===== src/rtl/core_bus_pkg.sv =====
// Shared encodings for the core-side memory bus bridges.
// Latency: n/a (types and constants only).
// Backpressure: n/a.
package core_bus_pkg;

    typedef enum logic [1:0] {
        IDLE = 2'd0,
        BUSY = 2'd1,
        RESP = 2'd2
    } state_t;

    localparam logic OWNER_I = 1'b0;
    localparam logic OWNER_D = 1'b1;

    localparam logic [31:0] ERR_DATA_DEFAULT = 32'hDEADBEEF;

endpackage


===== src/rtl/bus_timeout_counter.sv =====
// Counts enabled cycles and flags the LIMIT-th one; the count saturates there until cleared.
// Latency: expired_o is combinational on the LIMIT-th consecutive enabled cycle.
// Backpressure: none; clear_i has priority over enable_i.
module bus_timeout_counter #(
    parameter int unsigned LIMIT = 1024
) (
    input  logic clk,
    input  logic reset,
    input  logic enable_i,
    input  logic clear_i,
    output logic expired_o
);

    localparam int unsigned CW = $clog2(LIMIT + 1);

    logic [CW-1:0] cnt_q;

    assign expired_o = enable_i && (cnt_q == CW'(LIMIT - 1));

    always_ff @(posedge clk or posedge reset) begin
        if (reset) begin
            cnt_q <= '0;
        end else if (clear_i) begin
            cnt_q <= '0;
        end else if (enable_i && !expired_o) begin
            cnt_q <= cnt_q + CW'(1);
        end
    end

endmodule


===== src/rtl/core_mem_arbiter.sv =====
// Merges core fetch and data ports onto one memory bus, one transaction at a time.
// Latency: request cycle 0, strobe cycle 1, response cycle N>=1, ack cycle N+1.
// Backpressure: requests are levels held until ack; the loser simply waits in IDLE.
module core_mem_arbiter
    import core_bus_pkg::*;
#(
    parameter int unsigned ADDR_WIDTH     = 32,
    parameter int unsigned DATA_WIDTH     = 32,
    parameter int unsigned MAX_DATA_BURST = 4,
    parameter int unsigned TIMEOUT_CYCLES = 1024,
    parameter logic [DATA_WIDTH-1:0] ERR_DATA = DATA_WIDTH'(ERR_DATA_DEFAULT)
) (
    input  logic                  clk,
    input  logic                  reset,
    input  logic                  i_read,
    input  logic [ADDR_WIDTH-1:0] i_address,
    output logic [DATA_WIDTH-1:0] i_read_data,
    output logic                  i_ack,
    input  logic                  d_read,
    input  logic                  d_write,
    input  logic [ADDR_WIDTH-1:0] d_address,
    input  logic [DATA_WIDTH-1:0] d_write_data,
    output logic [DATA_WIDTH-1:0] d_read_data,
    output logic                  d_ack,
    output logic                  mem_read,
    output logic                  mem_write,
    output logic [ADDR_WIDTH-1:0] mem_address,
    output logic [DATA_WIDTH-1:0] mem_write_data,
    input  logic [DATA_WIDTH-1:0] mem_read_data,
    input  logic                  mem_response,
    output logic                  bus_error
);

    localparam logic [3:0] BURST_MAX = 4'(MAX_DATA_BURST);

    state_t                state_q;
    logic                  owner_q;
    logic [3:0]            burst_q;
    logic [ADDR_WIDTH-1:0] addr_q;
    logic [DATA_WIDTH-1:0] wdata_q;
    logic                  mem_read_q;
    logic                  mem_write_q;
    logic                  i_ack_q;
    logic                  d_ack_q;
    logic [DATA_WIDTH-1:0] i_rdata_q;
    logic [DATA_WIDTH-1:0] d_rdata_q;
    logic                  bus_err_q;

    logic                  d_req;
    logic                  grant_d;
    logic                  grant_i;
    logic                  expired;
    logic [DATA_WIDTH-1:0] resp_data_d;

    assign d_req   = d_read | d_write;
    // Fetch only pre-empts data once the data side has used up its burst allowance.
    assign grant_d = d_req && !(i_read && (burst_q == BURST_MAX));
    assign grant_i = i_read && !grant_d;

    always_comb begin
        resp_data_d = '0;
        if (mem_response) begin
            resp_data_d = mem_write_q ? '0 : mem_read_data;
        end else begin
            resp_data_d = ERR_DATA;
        end
    end

    bus_timeout_counter #(
        .LIMIT (TIMEOUT_CYCLES)
    ) u_timeout (
        .clk       (clk),
        .reset     (reset),
        .enable_i  (state_q == BUSY),
        .clear_i   (state_q != BUSY),
        .expired_o (expired)
    );

    always_ff @(posedge clk or posedge reset) begin
        if (reset) begin
            state_q     <= IDLE;
            owner_q     <= OWNER_I;
            burst_q     <= '0;
            addr_q      <= '0;
            wdata_q     <= '0;
            mem_read_q  <= 1'b0;
            mem_write_q <= 1'b0;
            i_ack_q     <= 1'b0;
            d_ack_q     <= 1'b0;
            i_rdata_q   <= '0;
            d_rdata_q   <= '0;
            bus_err_q   <= 1'b0;
        end else begin
            case (state_q)
                IDLE: begin
                    if (grant_d || grant_i) begin
                        owner_q     <= grant_d ? OWNER_D : OWNER_I;
                        addr_q      <= grant_d ? d_address : i_address;
                        wdata_q     <= grant_d ? d_write_data : '0;
                        mem_write_q <= grant_d && d_write;
                        mem_read_q  <= !(grant_d && d_write);
                        state_q     <= BUSY;
                        if (grant_i) begin
                            burst_q <= '0;
                        end else if (i_read && (burst_q != BURST_MAX)) begin
                            burst_q <= burst_q + 4'd1;
                        end
                    end
                end
                BUSY: begin
                    // A response in the expiry cycle still counts as a normal completion.
                    if (mem_response || expired) begin
                        mem_read_q  <= 1'b0;
                        mem_write_q <= 1'b0;
                        state_q     <= RESP;
                        if (!mem_response) begin
                            bus_err_q <= 1'b1;
                        end
                        if (owner_q == OWNER_D) begin
                            d_ack_q   <= 1'b1;
                            d_rdata_q <= resp_data_d;
                        end else begin
                            i_ack_q   <= 1'b1;
                            i_rdata_q <= resp_data_d;
                        end
                    end
                end
                RESP: begin
                    i_ack_q <= 1'b0;
                    d_ack_q <= 1'b0;
                    state_q <= IDLE;
                end
                default: begin
                    i_ack_q     <= 1'b0;
                    d_ack_q     <= 1'b0;
                    mem_read_q  <= 1'b0;
                    mem_write_q <= 1'b0;
                    state_q     <= IDLE;
                end
            endcase
        end
    end

    assign mem_read       = mem_read_q;
    assign mem_write      = mem_write_q;
    assign mem_address    = addr_q;
    assign mem_write_data = wdata_q;
    assign i_ack          = i_ack_q;
    assign d_ack          = d_ack_q;
    assign i_read_data    = i_rdata_q;
    assign d_read_data    = d_rdata_q;
    assign bus_error      = bus_err_q;

endmodule


===== config.mk =====
export PLATFORM = ihp-sg13g2
export DESIGN_NAME = core_mem_arbiter
export DESIGN_NICKNAME = d
export VERILOG_FILES = /design/src/rtl/core_bus_pkg.sv /design/src/rtl/bus_timeout_counter.sv /design/src/rtl/core_mem_arbiter.sv
export SDC_FILE = /design/constraint.sdc
export NUM_CORES = 1
export LEC_CHECK = 0
export BUFFER_PORTS_ARGS = -buffer_cell sg13g2_buf_4
export CAP_MARGIN = 10
export CORE_MARGIN = 35
export CORE_UTILIZATION = 51
export DETAILED_ROUTE_END_ITERATION = 10
export PLACE_DENSITY = 0.82
export SYNTH_ARGS = -nofsm -noshare
export SYNTH_HDL_FRONTEND = slang
export SYNTH_SLANG_ARGS = --single-unit

===== constraint.sdc =====
create_clock -name clk -period 5.3 [get_ports clk]
set_input_delay 1.59 -clock clk [delete_from_list [all_inputs] [get_ports clk]]
set_output_delay 1.59 -clock clk [all_outputs]
set_load 0.02 [all_outputs]

==> results of run 1 <==
[logic make-up after synthesis]
family	share of synthesized area (%)
AOI/OAI and AO/OA	17.5
DFF	58.7
and+or+nand+nor	14.6
buffers and inverters	9.03
muxes	0.144
[registers in the layout, indices dropped and copies added, names as in the netlist]
name             cells
mem_write_data      32
bus_error            1
d_read_data         32
u_timeout.cnt_q     11
d_ack                1
mem_read             1
burst_q              4
i_ack                1
mem_address         32
mem_write            1
i_read_data         32
owner_q              1
state_q              2
[how the worst min path moves through the flow]
stage	to	slack (ps)	from	cells past startpoint
after floorplan	u_timeout.cnt_q[10]	260	u_timeout.cnt_q[10]	2
after global placement	u_timeout.cnt_q[10]	270	u_timeout.cnt_q[10]	2
after detailed placement	mem_write_data[18]	280	mem_write_data[18]	2
after CTS	mem_write_data[18]	290	mem_write_data[18]	2
after global routing	mem_write_data[8]	300	mem_write_data[8]	2
final	mem_write_data[12]	280	mem_write_data[12]	2
[per-stage QoR]
step                      cells  power (mW)  utilization, %
after floorplan             731        3.24               -
after global placement     1028        4.08            69.4
after detailed placement   1028        4.12            69.4
after CTS                  1086        5.43            76.0
after global routing       1086        5.64            76.0
final                      1086        5.40            76.0
[layer usage]
layer	GRT usage, %	routed length, microns	share of wire (%)
Metal2	20.4	17300	47
Metal4	0	610	1.7
Metal3	16.7	18500	51
Metal5	0	0	0
[final cells by class]
class	instances	area (sq um)
Multi-Input combinational cell	430	4070
Timing Repair Buffer	355	4510
Fill cell	973	5700
Inverter	92	501
Clock buffer	49	1500
Clock inverter	9	49.0
Sequential cell	151	7400
[synthesized netlist by cell type (5+ instances only)]
| library cell | count |
|---|---|
| sg13g2_nand2b_1 | 28 |
| sg13g2_nor2_1 | 14 |
| sg13g2_nor3_1 | 9 |
| sg13g2_a22oi_1 | 81 |
| sg13g2_dfrbpq_1 | 151 |
| sg13g2_a21o_1 | 20 |
| sg13g2_o21ai_1 | 75 |
| sg13g2_nand2_1 | 75 |
| sg13g2_inv_1 | 92 |
| sg13g2_buf_1 | 25 |
| sg13g2_and2_1 | 49 |
| sg13g2_buf_8 | 7 |
| sg13g2_or2_1 | 5 |
| sg13g2_buf_2 | 16 |
| sg13g2_nand3_1 | 7 |
| sg13g2_buf_4 | 10 |
| sg13g2_a21oi_1 | 41 |
[report_power, final]
group          switching (mW)  total [mW]  internal, mW
combinational           0.913        1.67         0.755
clock                   0.395        1.29         0.899
sequential              0.203        2.44          2.23
[critical path: cells and delay by family]
family                 cells  cell delay [ps]
buffers and inverters      5              800
and+or+nand+nor            2              380
AOI/OAI and AO/OA          2              160
[layout by cell type (no fill, tap or decap), drive strengths merged, types with 7 or more instances in the layout]
cell	instances
a22oi	81
and2	49
o21ai	75
a21o	20
nor2	15
inv	101
buf	404
a21oi	41
nand2b	28
nand2	75
nor3	13
dfrbpq	151
nand3	7
==> reports/qor.json, run 1 <==
{
  "cp_slowest_stage_delay": {"value": 190, "unit": "ps"},
  "detailedRoute.firstIterationViolations": {"value": 334},
  "synth.largest_area_cell": {"value": "sg13g2_dfrbpq_1"},
  "grt_setup_unrepaired": {"value": "false"},
  "avgRoutedWirePerCell": {"value": 33.5, "unit": "microns"},
  "clk_latency": {"value": 370, "unit": "ps"},
  "io_buffers": {"value": 266},
  "critical_path.reg2reg.startpoint": {"value": "u_timeout.cnt_q[0]"},
  "cp_max_fo": {"value": 8},
  "tapcell.inserted": {"value": 0},
  "grt_util_all_layers": {"value": 9.20, "unit": "%"},
  "antenna_cells": {"value": 0},
  "crit_chain": {"value": "buf_4 -> nor3_1 -> nand2b_1 -> buf_1 -> buf_1 -> buf_1 -> buf_1 -> a21oi_1 -> a22oi_1"},
  "wire_length_of_the_first_global_routing_pass": {"value": 52.4, "unit": "mm"},
  "total_leakage_power": {"value": 529, "unit": "nW"},
  "setup_violations": {"value": 0},
  "dpl-instance-area": {"value": 16500, "unit": "sq um"},
  "syn_area": {"value": 12600, "unit": "sq um"},
  "proportion_of_layout_cells_with_a_drive_suffix_above_1": {"value": 29.7, "unit": "%"},
  "synth_top_flop_cell": {"value": "sg13g2_dfrbpq_1"},
  "final.period_utilization": {"value": 50.6, "unit": "%"},
  "route.detailed.vias_per_inst": {"value": 5.90},
  "area_delta_synth_final": {"value": 43.1, "unit": "%"},
  "clkSlewWorstSetupHoldPaths": {"value": 20, "unit": "ps"},
  "cts_max_path_buffers": {"value": 3},
  "gpl.final_weighted_congestion": {"value": 0.603},
  "cts_hold_repair.buffers": {"value": 0},
  "half_perimeter_wire_length_of_the_detailed_placement_result": {"value": 29.7, "unit": "mm"},
  "final_antenna_net_count": {"value": 0},
  "postLayoutCellArea": {"value": 18000, "unit": "sq um"},
  "fin_hold_viols": {"value": 0},
  "max-vdd-ir-drop": {"value": 0.00439, "unit": "V"},
  "cell_types_with_the_largest_area_share_after_synthesis": {"value": "sg13g2_dfrbpq_1, sg13g2_a22oi_1, sg13g2_o21ai_1"},
  "die_w": {"value": 227, "unit": "microns"},
  "cts_setup_buffers": {"value": 0},
  "syn_avg_cell_area": {"value": 17.2, "unit": "sq um"},
  "fin_setup_tns": {"value": 0, "unit": "ps"},
  "worstPathArrival": {"value": 2920, "unit": "ps"},
  "r2r_setup_slk": {"value": 3400, "unit": "ps"},
  "postSynthCellCount": {"value": 731},
  "drc_errors": {"value": 0},
  "run_status": {"value": "finished with violations"},
  "finalClockSkew": {"value": 7.50, "unit": "ps"},
  "design.final.nets": {"value": 1213},
  "powerDensity": {"value": 299, "unit": "nW/um^2"},
  "worstSetupEndpointType": {"value": "flip-flop"},
  "worst_r2r_path_depth": {"value": 8},
  "cts_tree": {"value": "built"},
  "cp-startpoint": {"value": "i_read"},
  "fmax": {"value": 0.373, "unit": "GHz"},
  "ctsHtreeMaxLevel": {"value": 5},
  "initial_core_util": {"value": 53.1, "unit": "%"},
  "slew_headroom": {"value": 87.3, "unit": "%"},
  "synth_cell_type_count": {"value": 29},
  "route.vias.total": {"value": 6406},
  "first_global_vias": {"value": 6866},
  "antenna_violations_before_repair": {"value": 0},
  "globalRoute.totalOverflow": {"value": 0},
  "worst_slack": {"value": 2620, "unit": "ps"},
  "grt_max_degree": {"value": 17},
  "wl": {"value": 36.4, "unit": "mm"},
  "tritoncts_num_sinks": {"value": 151},
  "crit_path_end": {"value": "mem_address[17]"},
  "failed_checks": {"value": "fanout limit"},
  "placement.setup.worst_slack": {"value": 2270, "unit": "ps"},
  "postSynthNetCount": {"value": 865},
  "synth_warnings": {"value": 1},
  "setup.worst_path.class": {"value": "input port to flip-flop"},
  "final-max-slew-violation-count": {"value": 0},
  "synth.ff_latch_count": {"value": 151},
  "core": {"value": 23700, "unit": "sq um"},
  "cp_slowest_cell": {"value": "sg13g2_nor3_1"},
  "io-pin-count": {"value": 267},
  "drt_first_pass_iters": {"value": 6},
  "final.hold.worst_slack": {"value": 282, "unit": "ps"},
  "worst_r2r_endpoint": {"value": "i_read_data[9]"},
  "worst_setup_path_start_kind": {"value": "input port"},
  "crit_path_frequent_cell": {"value": "sg13g2_buf_1"},
  "seq_area_frac_synth": {"value": 58.7, "unit": "%"},
  "root_buffer": {"value": "sg13g2_buf_8"},
  "dieHeight": {"value": 227, "unit": "microns"},
  "synth_top_cell_area_share": {"value": 58.7, "unit": "%"},
  "fanout_violations": {"value": 1},
  "required_time_of_the_critical_path": {"value": 5540, "unit": "ps"},
  "dieArea": {"value": 51600, "unit": "sq um"},
  "drv_cap": {"value": 0},
  "worst-slew-pin-transition": {"value": 317, "unit": "ps"},
  "rows": {"value": 40},
  "cts_made_buffers": {"value": 49},
  "timing.final.crit_period": {"value": 2680, "unit": "ps"},
  "hp_class": {"value": "flip-flop to flip-flop"},
  "post_cts.resized_instances": {"value": 0}
}
No activity file was read; power rests on OpenSTA's default activity.
==> run 2, diff against run 1 <==
==> constraint.sdc (replaced) <==
create_clock -name clk -period 2.81 [get_ports clk]
set_input_delay 0.843 -clock clk [delete_from_list [all_inputs] [get_ports clk]]
set_output_delay 0.843 -clock clk [all_outputs]
set_load 0.02 [all_outputs]
==> run 2 against run 1 <==
The flow still finishes with violations (fanout limit). Hold slack gained 4.6 ps. Count of clock-buffer cells in the layout is the same. Critical endpoint is now mem_address[3]. Via count is essentially flat. Critical path type unchanged.
==> reports/qor.json, run 2 (synthesis gave the netlist of run 1 again) <==
{
  "design.final.nets": {"value": 1214},
  "antenna_violations_before_repair": {"value": 0},
  "netSwitchingFraction": {"value": 28.3, "unit": "%"},
  "fanout_violations": {"value": 1},
  "core": {"value": 23700, "unit": "sq um"},
  "initial_core_util": {"value": 53.1, "unit": "%"},
  "worstSetupEndpointType": {"value": "flip-flop"},
  "dieHeight": {"value": 227, "unit": "microns"},
  "most_used_cells_in_the_layout_excluding_fill_and_tap_cells": {"value": "sg13g2_buf_4, sg13g2_dfrbpq_1, sg13g2_inv_1"},
  "globalRoute.totalOverflow": {"value": 0},
  "net_switching_power_of_the_design": {"value": 2.90, "unit": "mW"},
  "wire_length_of_the_first_global_routing_pass": {"value": 54.1, "unit": "mm"},
  "setup.worst_path.class": {"value": "input port to flip-flop"},
  "internal_power": {"value": 7.33, "unit": "mW"},
  "placement.setup.worst_slack": {"value": 649, "unit": "ps"},
  "route.detailed.vias_per_inst": {"value": 5.89},
  "run_status": {"value": "finished with violations"},
  "worst_r2r_path_depth": {"value": 6},
  "final-max-slew-violation-count": {"value": 0},
  "cts_hold_repair.buffers": {"value": 0},
  "clkSlewWorstSetupHoldPaths": {"value": 30, "unit": "ps"},
  "cts_made_buffers": {"value": 49},
  "root_buffer": {"value": "sg13g2_buf_8"},
  "timing.final.crit_period": {"value": 1790, "unit": "ps"},
  "half_perimeter_wire_length_of_the_detailed_placement_result": {"value": 29.4, "unit": "mm"},
  "cts_max_path_buffers": {"value": 3},
  "fin_setup_tns": {"value": 0, "unit": "ps"},
  "grt_max_degree": {"value": 17},
  "die_w": {"value": 227, "unit": "microns"},
  "clk_latency": {"value": 380, "unit": "ps"},
  "route.vias.total": {"value": 6405},
  "cp_slowest_cell": {"value": "sg13g2_nand2b_1"},
  "setup_violations": {"value": 0},
  "r2r_setup_slk": {"value": 1040, "unit": "ps"},
  "post_cts.resized_instances": {"value": 0},
  "clock_power_share": {"value": 23.9, "unit": "%"},
  "tapcell.inserted": {"value": 0},
  "antenna_cells": {"value": 0},
  "report.power.total": {"value": 10.2, "unit": "mW"},
  "avgRoutedWirePerCell": {"value": 34.0, "unit": "microns"},
  "worst-slew-pin-transition": {"value": 393, "unit": "ps"},
  "tritoncts_num_sinks": {"value": 151},
  "worst_slack": {"value": 1020, "unit": "ps"},
  "crit_chain": {"value": "buf_4 -> nor3_1 -> nand2b_1 -> buf_1 -> buf_1 -> buf_1 -> a21oi_1 -> a22oi_1"},
  "worst_hold_path.num_cells": {"value": 2},
  "failed_checks": {"value": "fanout limit"},
  "fin_hold_viols": {"value": 0},
  "grt_setup_unrepaired": {"value": "false"},
  "wl": {"value": 37.0, "unit": "mm"},
  "seq_pwr_share": {"value": 45.1, "unit": "%"},
  "powerDensity": {"value": 567, "unit": "nW/um^2"},
  "final.hold.worst_slack": {"value": 287, "unit": "ps"},
  "drv_cap": {"value": 0},
  "io-pin-count": {"value": 267},
  "total_leakage_power": {"value": 533, "unit": "nW"},
  "worstPathArrival": {"value": 2020, "unit": "ps"},
  "final_core_utilization": {"value": 76.0, "unit": "%"},
  "dieArea": {"value": 51600, "unit": "sq um"},
  "gpl.final_weighted_congestion": {"value": 0.612},
  "slew_headroom": {"value": 84.3, "unit": "%"},
  "proportion_of_layout_cells_with_a_drive_suffix_above_1": {"value": 29.8, "unit": "%"},
  "combinationalPowerShare": {"value": 31.0, "unit": "%"},
  "cts_setup_buffers": {"value": 0},
  "final_antenna_net_count": {"value": 0},
  "required_time_of_the_critical_path": {"value": 3040, "unit": "ps"},
  "detailedRoute.firstIterationViolations": {"value": 308},
  "drc_errors": {"value": 0},
  "hp_class": {"value": "flip-flop to flip-flop"},
  "io_buffers": {"value": 266},
  "max-vdd-ir-drop": {"value": 0.00683, "unit": "V"},
  "drt_first_pass_iters": {"value": 4},
  "grt_util_all_layers": {"value": 9.34, "unit": "%"},
  "fmax": {"value": 0.559, "unit": "GHz"},
  "cp_slowest_stage_delay": {"value": 250, "unit": "ps"},
  "crit_path_frequent_cell": {"value": "sg13g2_buf_1"},
  "finalClockSkew": {"value": 23.6, "unit": "ps"},
  "rows": {"value": 40},
  "first_global_vias": {"value": 6901},
  "ctsHtreeMaxLevel": {"value": 5},
  "area_delta_synth_final": {"value": 43.1, "unit": "%"},
  "worst_setup_path_start_kind": {"value": "input port"},
  "cp_max_fo": {"value": 8},
  "final.period_utilization": {"value": 63.7, "unit": "%"},
  "cts_tree": {"value": "built"},
  "final_common_cell": {"value": "sg13g2_buf_4"}
}
[run 2: cell count changes in the layout (fill, tap and decap cells not counted), sizes merged]
cell	change
buf	+1
[run 2: cell type report]
class / count / area, sq um
clock buffer: 49 / 1500
multi-input combinational: 430 / 4070
sequential: 151 / 7400
fill: 965 / 5700
clock inverter: 9 / 49.0
timing repair buffer: 356 / 4520
inverter: 92 / 503
[run 2: final timing paths]
kind,startpoint,end
worst min register to register,i_read_data[2],i_read_data[2]
worst max register to register,u_timeout.cnt_q[0],i_read_data[5]
max in group asynchronous,reset,mem_write_data[13]
worst max-delay path,i_read,mem_address[3]
worst min-delay path,i_read_data[2],i_read_data[2]
min in group asynchronous,reset,i_read_data[3]
[run 2: metal layers]
metal	wire length, microns	GRT usage [%]	part of all wire, %	up-vias
Metal1	-	-	-	3281
Metal2	17600	20.9	47	2991
Metal3	18800	16.8	51	120
Metal4	623	0	1.7	13
Metal5	65	0	0.18	-
[run 2: power groups by stage]
stage | Combinational, mW | Clock, mW | Sequential (mW)
4_1_cts | 3.20 | 2.45 | 4.62
3_5_place_dp | 3.16 | 0 | 4.61
3_3_place_gp | 3.09 | 0 | 4.60
5_1_grt | 3.43 | 2.56 | 4.69
2_1_floorplan | 1.08 | 0 | 5.00
6_report | 3.18 | 2.45 | 4.61
[run 2: critical path: cells and delay by family]
| family | cells | cell delay, ps |
|---|---|---|
| simple gates | 2 | 430 |
| buf+inv | 4 | 610 |
| compound gates | 2 | 130 |
[run 2: metrics by stage]
stage          cells  area [sq um]
4_1_cts         1087         18000
6_report        1087         18000
3_5_place_dp    1029         16500
2_1_floorplan    731         12600
3_3_place_gp    1029         16500
5_1_grt         1087         18000
==> run 3, diff against run 2 <==
==> constraint.sdc (replaced) <==
create_clock -name clk -period 1.75 [get_ports clk]
set_input_delay 0.525 -clock clk [delete_from_list [all_inputs] [get_ports clk]]
set_output_delay 0.525 -clock clk [all_outputs]
set_load 0.02 [all_outputs]
==> run 3 against run 2 <==
Global-route usage did not move. Combinational power rose by 63%. Count of clock-buffer cells in the layout did not move. Sequential share of layout area fell by 0.54 points. Die area did not move. Non-clock buffer count rose by 21. Sequential power rose by 60%. The flow still finishes with violations (fanout limit).
==> reports/qor.json, run 3 (synthesis gave the netlist of run 1 again) <==
{
  "wl": {"value": 36.8, "unit": "mm"},
  "clk_latency": {"value": 370, "unit": "ps"},
  "timing.final.crit_period": {"value": 1550, "unit": "ps"},
  "worst-slew-pin-transition": {"value": 359, "unit": "ps"},
  "worstSetupEndpointType": {"value": "flip-flop"},
  "critPathBufInv": {"value": 2},
  "slew_headroom": {"value": 85.7, "unit": "%"},
  "avgRoutedWirePerCell": {"value": 33.2, "unit": "microns"},
  "hp_class": {"value": "flip-flop to flip-flop"},
  "fin_setup_tns": {"value": 0, "unit": "ps"},
  "tapcell.inserted": {"value": 0},
  "antenna_cells": {"value": 0},
  "cts_made_buffers": {"value": 49},
  "route.detailed.vias_per_inst": {"value": 5.81},
  "proportion_of_layout_cells_with_a_drive_suffix_above_1": {"value": 30.8, "unit": "%"},
  "total_leakage_power": {"value": 524, "unit": "nW"},
  "design.final.nets": {"value": 1235},
  "drt_first_pass_iters": {"value": 5},
  "cts_tree": {"value": "built"},
  "worstPathArrival": {"value": 1770, "unit": "ps"},
  "detailedRoute.firstIterationViolations": {"value": 351},
  "die_w": {"value": 227, "unit": "microns"},
  "route.vias.total": {"value": 6440},
  "placedCellCount": {"value": 1047},
  "critical_path.top_delay_family": {"value": "simple AND/OR/NAND/NOR gates"},
  "drt-metal2-wl": {"value": 17.4, "unit": "mm"},
  "initial_core_util": {"value": 53.1, "unit": "%"},
  "final_common_cell": {"value": "sg13g2_buf_4"},
  "fanout_violations": {"value": 1},
  "dr_wl_metal3": {"value": 18.8, "unit": "mm"},
  "final-max-slew-violation-count": {"value": 0},
  "io-pin-count": {"value": 267},
  "tritoncts_num_sinks": {"value": 151},
  "core": {"value": 23700, "unit": "sq um"},
  "final_core_utilization": {"value": 77.0, "unit": "%"},
  "grt_util_all_layers": {"value": 9.34, "unit": "%"},
  "io_buffers": {"value": 266},
  "antenna_violations_before_repair": {"value": 0},
  "dieArea": {"value": 51600, "unit": "sq um"},
  "cp_slowest_cell": {"value": "sg13g2_nor4_2"},
  "fin_hold_viols": {"value": 0},
  "worst_r2r_endpoint": {"value": "d_read_data[25]"},
  "worst_setup_path_start_kind": {"value": "flip-flop"},
  "drv_cap": {"value": 0},
  "n_fill_cell": {"value": 963},
  "most_used_cells_in_the_layout_excluding_fill_and_tap_cells": {"value": "sg13g2_buf_4, sg13g2_dfrbpq_1, sg13g2_inv_1"},
  "multi_input_area": {"value": 4070, "unit": "sq um"},
  "cts_max_path_buffers": {"value": 3},
  "worst_r2r_path_depth": {"value": 6},
  "crit_chain": {"value": "nand3_1 -> nor4_2 -> o21ai_1 -> buf_4 -> buf_1 -> a22oi_1"},
  "post_cts.resized_instances": {"value": 0},
  "setup_violations": {"value": 0},
  "final.period_utilization": {"value": 88.6, "unit": "%"},
  "area_delta_synth_final": {"value": 45.1, "unit": "%"},
  "sequential_cell_area": {"value": 7400, "unit": "sq um"},
  "r2r_setup_slk": {"value": 200, "unit": "ps"},
  "setup.worst_path.class": {"value": "flip-flop to flip-flop"},
  "grt_max_degree": {"value": 17},
  "report.power.total": {"value": 16.4, "unit": "mW"},
  "hold_path_end": {"value": "mem_write_data[26]"},
  "rows": {"value": 40},
  "ctsHtreeMaxLevel": {"value": 5},
  "run_status": {"value": "finished with violations"},
  "half_perimeter_wire_length_of_the_detailed_placement_result": {"value": 30.1, "unit": "mm"},
  "metal4_wire_length": {"value": 617, "unit": "microns"},
  "worst_hold_path.num_cells": {"value": 2},
  "hold_path_startpoint": {"value": "mem_write_data[26]"},
  "root_buffer": {"value": "sg13g2_buf_8"},
  "dieHeight": {"value": 227, "unit": "microns"},
  "cp_slowest_stage_delay": {"value": 310, "unit": "ps"},
  "finalClockSkew": {"value": 9.64, "unit": "ps"},
  "clkSlewWorstSetupHoldPaths": {"value": 20, "unit": "ps"},
  "max-vdd-ir-drop": {"value": 0.0169, "unit": "V"},
  "gpl.final_weighted_congestion": {"value": 0.619},
  "uppermost_signal_routing_layer_after_detailed_routing": {"value": "Metal4"},
  "finalNonFillerCells": {"value": 1108},
  "globalRoute.totalOverflow": {"value": 0},
  "wire_length_of_the_first_global_routing_pass": {"value": 53.6, "unit": "mm"},
  "fmax": {"value": 0.645, "unit": "GHz"},
  "drc_errors": {"value": 0},
  "final_antenna_net_count": {"value": 0},
  "grt_setup_unrepaired": {"value": "false"},
  "failed_checks": {"value": "fanout limit"},
  "cp_max_fo": {"value": 8},
  "required_time_of_the_critical_path": {"value": 1970, "unit": "ps"},
  "first_global_vias": {"value": 6814},
  "powerDensity": {"value": 900, "unit": "nW/um^2"},
  "critical_path.reg2reg.startpoint": {"value": "u_timeout.cnt_q[5]"}
}
run 3: worst max path at each step:
stage,from,to,slack (ps),cells after the start
after global routing,u_timeout.cnt_q[5],d_read_data[25],50,6
after CTS,u_timeout.cnt_q[5],d_read_data[25],30,6
after detailed placement,i_read,mem_address[8],110,8
final,u_timeout.cnt_q[5],d_read_data[25],200,6
after floorplan,reset,burst_q[0],360,1
after global placement,mem_response,d_read_data[28],250,4
run 3: layout make-up:
cell class              instances  share of cell area [%]
inverters                      92                    2.77
clock inverters                 9                   0.268
repair buffers                377                    26.0
flip-flops and latches        151                    40.5
clock buffers                  49                    8.23
multi-input cells             430                    22.2
run 3: layer usage:
| metal | global-route usage (%) | vias to the layer above |
|---|---|---|
| Metal5 | 0 | - |
| Metal4 | 0 | 0 |
| Metal3 | 16.9 | 118 |
| Metal2 | 20.8 | 2994 |
| Metal1 | - | 3328 |
run 3: stage by stage:
stage / hold WS [ps] / worst slack (ps) / area, sq um
final: 282 / 199 / 18300
after global routing: 295 / 50.2 / 18300
after CTS: 286 / 34.4 / 18300
after detailed placement: 279 / 112 / 16700
after global placement: 275 / 255 / 16700
after floorplan: 263 / 359 / 12600
run 3: worst register-to-register path: stages (launching register included):
cell and delay (ps):
sg13g2_dfrbpq_1 210, sg13g2_nand3_1 230, sg13g2_nor4_2 310, sg13g2_o21ai_1 190, sg13g2_buf_4 120, sg13g2_buf_1 170
sg13g2_a22oi_1 170
run 3: what timing repair did:
item	4_1_cts	5_1_grt
hold buffers	0	0
setup buffers	0	3
setup endpoints to repair	0	8
run 3: where the power goes:
| part | internal (mW) | total (mW) | switching [mW] |
|---|---|---|---|
| Sequential | 6.76 | 7.38 | 0.613 |
| Combinational | 2.37 | 5.18 | 2.81 |
| Clock | 2.72 | 3.89 | 1.17 |
